File: src/rtl/dma_pkg.sv
// rtl/dma_pkg.sv - shared state type and AR channel constants for the DMA read arbiter
package dma_pkg;

    typedef enum logic [1:0] {
        IDLE = 2'd0,
        ADDR = 2'd1,
        DATA = 2'd2
    } arb_state_t;

    localparam logic [1:0] AR_BURST_INCR  = 2'd1;
    localparam logic [2:0] AR_SIZE_8B     = 3'd3;
    localparam int         AR_LEN_DEFAULT = 15;

endpackage

File: src/rtl/dma_read_arbiter_rr_arb2.sv
// rtl/dma_read_arbiter_rr_arb2.sv - combinational two-way round-robin pick with one-hot winner
module rr_arb2
    import dma_pkg::*;
(
    input  logic [1:0] req,
    input  logic       last_gnt,
    output logic [1:0] win
);

    // On contention the requester that was not served last wins; a lone request wins outright
    always_comb begin
        win = req;
        if (req == 2'b11) begin
            win = last_gnt ? 2'b01 : 2'b10;
        end
    end

endmodule

File: src/rtl/dma_read_arbiter.sv
// rtl/dma_read_arbiter.sv - round-robin sharing of one AR/R read port between two DMA engines (option: DMA_ARB_WDOG_EN)
module dma_read_arbiter #(
    parameter int ADDR_W      = 8,
    parameter int DATA_W      = 64,
    parameter int LEN_W       = 8,
    parameter int WDOG_CYCLES = 255
) (
    input  logic              CLK,
    input  logic              RESET,
    input  logic              rq0_ARVALID,
    input  logic [ADDR_W-1:0] rq0_ARADDR,
    input  logic [LEN_W-1:0]  rq0_ARLENGTH,
    input  logic [1:0]        rq0_ARBURST,
    input  logic [2:0]        rq0_ARSIZE,
    output logic              rq0_ARREADY,
    output logic [DATA_W-1:0] rq0_RDATA,
    output logic              rq0_RVALID,
    input  logic              rq0_RREADY,
    input  logic              rq1_ARVALID,
    input  logic [ADDR_W-1:0] rq1_ARADDR,
    input  logic [LEN_W-1:0]  rq1_ARLENGTH,
    input  logic [1:0]        rq1_ARBURST,
    input  logic [2:0]        rq1_ARSIZE,
    output logic              rq1_ARREADY,
    output logic [DATA_W-1:0] rq1_RDATA,
    output logic              rq1_RVALID,
    input  logic              rq1_RREADY,
    output logic              ARVALID,
    output logic [ADDR_W-1:0] ARADDR,
    output logic [LEN_W-1:0]  ARLENGTH,
    output logic [1:0]        ARBURST,
    output logic [2:0]        ARSIZE,
    input  logic              ARREADY,
    input  logic [DATA_W-1:0] RDATA,
    input  logic              RVALID,
    output logic              RREADY,
    output logic [1:0]        grant,
    output logic              wdog_err
);

    import dma_pkg::*;

    // beats_left is one bit wider than ARLENGTH so a 256-beat burst never wraps
    localparam logic [LEN_W:0] ONE_BEAT = {{LEN_W{1'b0}}, 1'b1};

    arb_state_t        state;
    logic              last_gnt;
    logic [LEN_W:0]    beats_left;
    logic [1:0]        win;
    logic              g1;
    logic              r_hs;
    logic              last_beat;
    logic [ADDR_W-1:0] sel_addr;
    logic [LEN_W-1:0]  sel_len;
    logic [1:0]        sel_burst;
    logic [2:0]        sel_size;

    rr_arb2 u_rr_arb2 (
        .req      ({rq1_ARVALID, rq0_ARVALID}),
        .last_gnt (last_gnt),
        .win      (win)
    );

    assign g1        = grant[1];
    assign sel_addr  = win[1] ? rq1_ARADDR   : rq0_ARADDR;
    assign sel_len   = win[1] ? rq1_ARLENGTH : rq0_ARLENGTH;
    assign sel_burst = win[1] ? rq1_ARBURST  : rq0_ARBURST;
    assign sel_size  = win[1] ? rq1_ARSIZE   : rq0_ARSIZE;

    // Only the owner sees the shared handshakes; the other side is held off
    assign rq0_ARREADY = (state == ADDR) && grant[0] && ARREADY;
    assign rq1_ARREADY = (state == ADDR) && grant[1] && ARREADY;
    assign RREADY      = (state == DATA) && (g1 ? rq1_RREADY : rq0_RREADY);
    assign rq0_RVALID  = (state == DATA) && grant[0] && RVALID;
    assign rq1_RVALID  = (state == DATA) && grant[1] && RVALID;
    assign rq0_RDATA   = RDATA;
    assign rq1_RDATA   = RDATA;

    assign r_hs      = RVALID && RREADY;
    assign last_beat = r_hs && (beats_left == ONE_BEAT);

`ifdef DMA_ARB_WDOG_EN
    logic [31:0] wdog_cnt;
    logic        wdog_hit;

    assign wdog_hit = (state == DATA) && !r_hs && (wdog_cnt == 32'(WDOG_CYCLES - 1));
`else
    logic wdog_unused;

    assign wdog_unused = (WDOG_CYCLES != 0);
    assign wdog_err    = 1'b0;
`endif

    // Arbitration FSM: latch winner's address phase, hold AR until accepted, then own R until the last beat
    always_ff @(posedge CLK) begin
        if (RESET) begin
            state      <= IDLE;
            ARVALID    <= 1'b0;
            ARADDR     <= '0;
            ARLENGTH   <= LEN_W'(AR_LEN_DEFAULT);
            ARBURST    <= AR_BURST_INCR;
            ARSIZE     <= AR_SIZE_8B;
            grant      <= 2'b00;
            beats_left <= '0;
            last_gnt   <= 1'b1;
`ifdef DMA_ARB_WDOG_EN
            wdog_cnt   <= '0;
            wdog_err   <= 1'b0;
`endif
        end else begin
`ifdef DMA_ARB_WDOG_EN
            wdog_err <= 1'b0;
`endif
            case (state)
                IDLE: begin
                    if (|win) begin
                        ARVALID    <= 1'b1;
                        ARADDR     <= sel_addr;
                        ARLENGTH   <= sel_len;
                        ARBURST    <= sel_burst;
                        ARSIZE     <= sel_size;
                        grant      <= win;
                        beats_left <= {1'b0, sel_len} + ONE_BEAT;
                        state      <= ADDR;
                    end
                end
                ADDR: begin
                    if (ARREADY) begin
                        ARVALID <= 1'b0;
                        state   <= DATA;
`ifdef DMA_ARB_WDOG_EN
                        wdog_cnt <= '0;
`endif
                    end
                end
                DATA: begin
                    if (r_hs) begin
                        beats_left <= beats_left - ONE_BEAT;
                        if (last_beat) begin
                            state    <= IDLE;
                            grant    <= 2'b00;
                            last_gnt <= g1;
                        end
                    end
`ifdef DMA_ARB_WDOG_EN
                    if (r_hs) begin
                        wdog_cnt <= '0;
                    end else if (wdog_hit) begin
                        state    <= IDLE;
                        grant    <= 2'b00;
                        last_gnt <= g1;
                        wdog_err <= 1'b1;
                        wdog_cnt <= '0;
                    end else begin
                        wdog_cnt <= wdog_cnt + 32'd1;
                    end
`endif
                end
                default: state <= IDLE;
            endcase
        end
    end

endmodule
File: config.mk
export PLATFORM = ihp-sg13g2
export DESIGN_NAME = dma_read_arbiter
export DESIGN_NICKNAME = d
export VERILOG_FILES = /design/src/rtl/dma_pkg.sv /design/src/rtl/dma_read_arbiter_rr_arb2.sv /design/src/rtl/dma_read_arbiter.sv
export SDC_FILE = /design/constraint.sdc
export NUM_CORES = 1
export LEC_CHECK = 0
export BUFFER_PORTS_ARGS = -buffer_cell sg13g2_buf_4
export CORE_MARGIN = 18
export CORE_UTILIZATION = 45
export DETAILED_ROUTE_END_ITERATION = 8
export GPL_TIMING_DRIVEN = 0
export PLACE_DENSITY = 0.89
export SYNTH_ARGS = -nofsm -noshare
export SYNTH_HDL_FRONTEND = slang
export SYNTH_SLANG_ARGS = --single-unit
File: constraint.sdc
create_clock -name CLK -period 1.9 [get_ports CLK]
set_input_delay 0.19 -clock CLK [delete_from_list [all_inputs] [get_ports CLK]]
set_output_delay 0.19 -clock CLK [all_outputs]
set_load 0.01 [all_outputs]
==> results of run 1 <==
-- final cells by class --
cell class / instances / area [um^2] / area share (%)
Timing Repair Buffer: 219 / 3080 / 36.0
Multi-Input combinational cell: 214 / 2220 / 25.9
Sequential cell: 36 / 1760 / 20.6
Buffer: 144 / 1050 / 12.3
Tie cell: 37 / 269 / 3.14
Clock buffer: 9 / 131 / 1.53
Inverter: 6 / 32.7 / 0.382
Clock inverter: 4 / 21.8 / 0.254
-- power breakdown --
group	switching, W	internal [W]
combinational	0.000295	0.000370
clock	0.000192	0.000180
sequential	0.0000365	0.00110
total	0.000524	0.00165
-- cells in the mapped netlist, drive strengths merged --
cell and count:
tielo 1, a221oi 3, dfrbpq 36, o21ai 16, or4 1, or3 1, tiehi 1, and3 10
nor2 34, a21oi 18, and2 9, a22oi 7, xnor2 5, mux2 22, nor2b 5, nand2 24
inv 6, nand3 16, nand3b 2, nor4 6, a21o 5, xor2 5, and4 2, nand2b 6
or2 3, nor3 14, buf 144
-- routing by layer --
| metal | GRT usage, % | wire length [um] |
|---|---|---|
| Metal3 | 16.8 | 7140 |
| Metal2 | 32.4 | 9820 |
| Metal4 | 0.370 | 759 |
| Metal5 | 0 | 0 |
-- critical path: cells and delay by family (launching register included) --
family	cells	cell delay (ns)
buffers and inverters	4	0.69
and+or+nand+nor	4	0.32
muxes	1	0.22
DFF	1	0.19
-- worst max-delay path by stage --
| stage | endpoint | slack [ns] | cells past startpoint |
|---|---|---|---|
| 4_1_cts | ARADDR[4]$_SDFFE_PP0P_ | 0.33 | 9 |
| 3_5_place_dp | ARADDR[4]$_SDFFE_PP0P_ | 0.26 | 10 |
| 2_1_floorplan | beats_left[8]$_SDFFE_PP0P_ | 0.79 | 5 |
| 5_1_grt | ARADDR[4]$_SDFFE_PP0P_ | 0.23 | 9 |
| 3_3_place_gp | last_gnt$_SDFFE_PP1P_ | 0.55 | 5 |
| 6_report | ARADDR[4]$_SDFFE_PP0P_ | 0.34 | 9 |
-- state kept, by name, indices dropped and copies added, names as in the netlist --
name	cells
ARADDR	8
ARBURST	2
ARLENGTH	8
ARSIZE	3
ARVALID	1
beats_left	9
grant	2
last_gnt	1
state	2
-- through the flow --
stage,setup slack (ns),total power (W)
detailed placement,0.262,0.00182
global route,0.231,0.00229
global placement,0.546,0.00178
floorplan,0.792,0.00144
CTS,0.328,0.00219
finish,0.341,0.00218
-- cells by family after synthesis --
group           synth area share, %
other cells                   0.286
mux                            7.87
buf+inv                        21.3
simple gates                   23.2
compound gates                 9.68
xor+xnor                       2.86
flops                          34.8
==> reports/metrics.yaml, run 1 <==
core_area_um2: 10800
ctsResizeCount: 0
hp-start: "ARREADY"
hp-class: "input pin to register"
placed_area_um2: 8410
cp.arrival_ns: 1.66
setup_viol: 0
drv_fanout: 0
post-cts-setup-buffers: 0
ant_nets: 0
min_period_ns: 1.56
dp_cells: 656
grt.overflow.total: 0
die_area_um2: 20200
r2r_start: "last_gnt$_SDFFE_PP1P_"
grt_use_total_pct: 11.9
grt_max_degree: 9
critPathCaptureType: "register"
r2r_end: "ARADDR[4]$_SDFFE_PP0P_"
io_pins: 272
start_kind: "register"
synth_area_leaders: "dfrbpq_1, buf_1, mux2_1, nor2_1, nand2_1"
min_to: "state[0]$_SDFFE_PP0P_"
clk_latency_ns: 0.23
vias_per_cell: 4.96
stdcell_area_um2: 8560
io_buffers: 205
drive_above_1_share_pct: 32.4
ys_seq_area_share_pct: 34.8
reg2reg_depth: 9
cpPeakStageDelay_ns: 0.23
start_util_pct: 47.1
row_count: 27
grt_pass1_vias: 3448
clock_sinks: 36
drv_cap: 0
area_growth_pct: 68.6
drt-total-wl_mm: 17.7
vias: 3318
timing.hold.ws_ns: 0.200
wire_per_inst_um: 26.5
grt_pass1_wl_mm: 26.1
diodes: 0
synth_area_per_cell_um2: 12.6
hold_path_depth: 4
clkSlewWorstSetupHoldPaths_ns: 0.04
fill_cells: 481
die_h_um: 142
nWellTaps: 0
peakVddDrop_mv: 3.45
p_leak_nw: 218
die_w_um: 142
nNetsFinal: 781
cts_made_buffers: 9
status: "finished clean"
yosysWarnings: 1
routabilityCongestion: 0.685
slowest_stage: "buf_1"
rsz0062_at_grt: "no"
layout_commonest_cell: "buf_4"
slew_headroom_pct: 87.2
final_max_slew_viol_count: 0
root_buffer: "buf_4"
timing.setup.tns_ns: 0
rrSetupSlack_ns: 0.34
final_cell_mix: "buf_4, buf_1, dfrbpq_1, tiehi, nor2_1"
post-dp-hpwl_mm: 15.9
postCtsHoldBufs: 0
fmax_mhz: 641
antenna_found_initial: 0
crit_chain: "nand2_1 > and2_1 > buf_2 > buf_1 > buf_2 > buf_1 > mux2_1 > nor2_1 > nor3_1"
synthesis.area_um2: 5070
cp-startpoint: "last_gnt$_SDFFE_PP1P_"
worst_slew_pin_slew_ns: 0.321
ys_seq_elements: 36
detail_route.iter0.violations: 231
final_util_pct: 79.4
fin_skew_ns: 0.00534
worstPathRequired_ns: 2.00
drtPass1Iterations: 5
drc_errors: 0
yosysTopAreaCell: "dfrbpq_1"
p_per_area_nw_per_um2: 254
fin_crit_sh_pct: 82.1
ctsHtreeMaxLevel: 3
syn_inst: 402
hold_viol_final: 0
netlist.area_leader.share_pct: 34.8
final_cells: 669
criticalPathCategory: "register to register"
clockBufferDepth: 2
synth_cell_types: 29
cts_tree: "done"
worstPathMaxFanout: 8
Note: power is estimated with default switching activity, not from simulation.
==> run 2, diff against run 1 <==
Settings changed: CORE_UTILIZATION 45 to 41, PLACE_DENSITY 0.89 to 0.82.
Clock period 1.9 ns to 1.5 ns, I/O delays scaled along.
==> reports/metrics.yaml, run 2 (synthesis gave the netlist of run 1 again) <==
final_cell_mix: "buf_4, buf_1, dfrbpq_1, tiehi, nor2_1"
start_util_pct: 41.8
fmax_mhz: 727
start_kind: "register"
fin_skew_ns: 0.00582
die_w_um: 147
multi_input_area_um2: 2220
final_util_pct: 70.5
grt_max_degree: 9
wl_metal4_um: 340
rsz0062_at_grt: "no"
final_cells: 669
p_leak_nw: 303
worstPathMaxFanout: 7
die_area_um2: 21700
reg.largest.list: "beats_left (9), ARADDR (8), ARLENGTH (8)"
status: "finished clean"
cts_tree: "done"
grt.overflow.total: 0
worst_slack_ns: 0.125
setup_viol: 0
diodes: 0
top_register: "beats_left"
final_max_slew_viol_count: 0
cts_made_buffers: 9
largest_reg_flops: 9
layout_commonest_cell: "buf_4"
hp-class: "input pin to register"
drv_cap: 0
fin_crit_sh_pct: 91.7
grt_use_total_pct: 10.5
clock_sinks: 36
clkSlewWorstSetupHoldPaths_ns: 0.04
vias_per_cell: 4.90
post-cts-setup-buffers: 0
wl_metal2_mm: 9.81
antenna_found_initial: 0
core_area_um2: 12200
nNetsFinal: 781
min_period_ns: 1.38
clk_latency_ns: 0.23
io_buffers: 205
drt-total-wl_mm: 17.2
dp_cells: 656
wire_per_inst_um: 25.8
wl_metal3_mm: 7.07
fill_cells: 576
nWellTaps: 0
ant_nets: 0
cp.arrival_ns: 1.47
post-dp-hpwl_mm: 15.3
drtPass1Iterations: 4
cpPeakStageDelay_ns: 0.32
routabilityCongestion: 0.614
grt_pass1_wl_mm: 25.0
die_h_um: 147
io_pins: 272
postCtsHoldBufs: 0
pre_cts_ws_ns: -0.0209
hold_viol_final: 0
worstPathRequired_ns: 1.60
grt_pass1_vias: 3447
critPathCaptureType: "register"
peakVddDrop_mv: 6.55
drv_fanout: 0
p_per_area_nw_per_um2: 322
detail_route.iter0.violations: 124
crit_chain: "nor2b_2 > nand3_1 > or4_1 > nor2b_1 > o21ai_1"
drc_errors: 0
timing.hold.ws_ns: 0.0986
vias: 3281
row_count: 29
slew_headroom_pct: 87.5
seq_area_um2: 1760
root_buffer: "buf_4"
area_growth_pct: 68.9
clockBufferDepth: 2
slowest_stage: "or4_1"
worst_slew_pin_slew_ns: 0.312
criticalPathCategory: "register to register"
drive_above_1_share_pct: 33.5
ctsHtreeMaxLevel: 3
==> run 2: cell types whose count changed in the layout (fill, tap and decap cells not counted) <==
cell	delta
buf_1	-7
buf_2	+7
==> run 2: power breakdown <==
group / switching (W) / internal (W)
sequential: 0.0000458 / 0.00140
clock: 0.000238 / 0.000228
combinational: 0.000374 / 0.000472
==> run 2: metal layers <==
metal	up-vias	track usage (%)	part of all wire [%]
Metal1	1739	-	-
Metal2	1472	28.2	57
Metal3	68	15.2	41
Metal4	2	0.236	2.0
Metal5	-	0	0.12
==> run 2: layout make-up <==
class	count	area share, %
Tie cell	37	3.13
Timing Repair Buffer	219	36.0
Buffer	144	12.2
Clock buffer	9	1.52
Sequential cell	36	20.6
Inverter	6	0.381
Multi-Input combinational cell	214	25.8
Clock inverter	4	0.254
==> run 2: worst max-delay path, delay by kind of cell (launching register included) <==
| kind | cells | cell delay [ns] |
|---|---|---|
| AO/OA/AOI/OAI | 1 | 0.08 |
| flip-flops | 1 | 0.24 |
| AND/OR/NAND/NOR | 4 | 0.92 |
==> run 2: worst paths after layout <==
kind / from / endpoint / slack (ns) / cells after the start
max reg2reg: state[1]$_SDFFE_PP0P_ / last_gnt$_SDFFE_PP1P_ / 0.12 / 5
max: state[1]$_SDFFE_PP0P_ / last_gnt$_SDFFE_PP1P_ / 0.12 / 5
min: RESET / ARBURST[1]$_SDFFE_PP0P_ / 0.1 / 2
min reg2reg: ARLENGTH[4]$_SDFFE_PP0P_ / ARLENGTH[4]$_SDFFE_PP0P_ / 0.31 / 2
==> run 2: stage by stage <==
stage               power, W  TNS (ns)  area [um^2]
floorplan            0.00182         0         5330
global placement     0.00226         0         8300
detailed placement   0.00230   -0.0408         8410
CTS                  0.00277         0         8560
global route         0.00289         0         8570
finish               0.00276         0         8570
==> run 2: what timing repair did <==
| action | in CTS | in global routing |
|---|---|---|
| endpoints found under the setup margin | 0 | 22 |
| endpoints found under the hold margin | 0 | 0 |
| resized for setup | 0 | 7 |
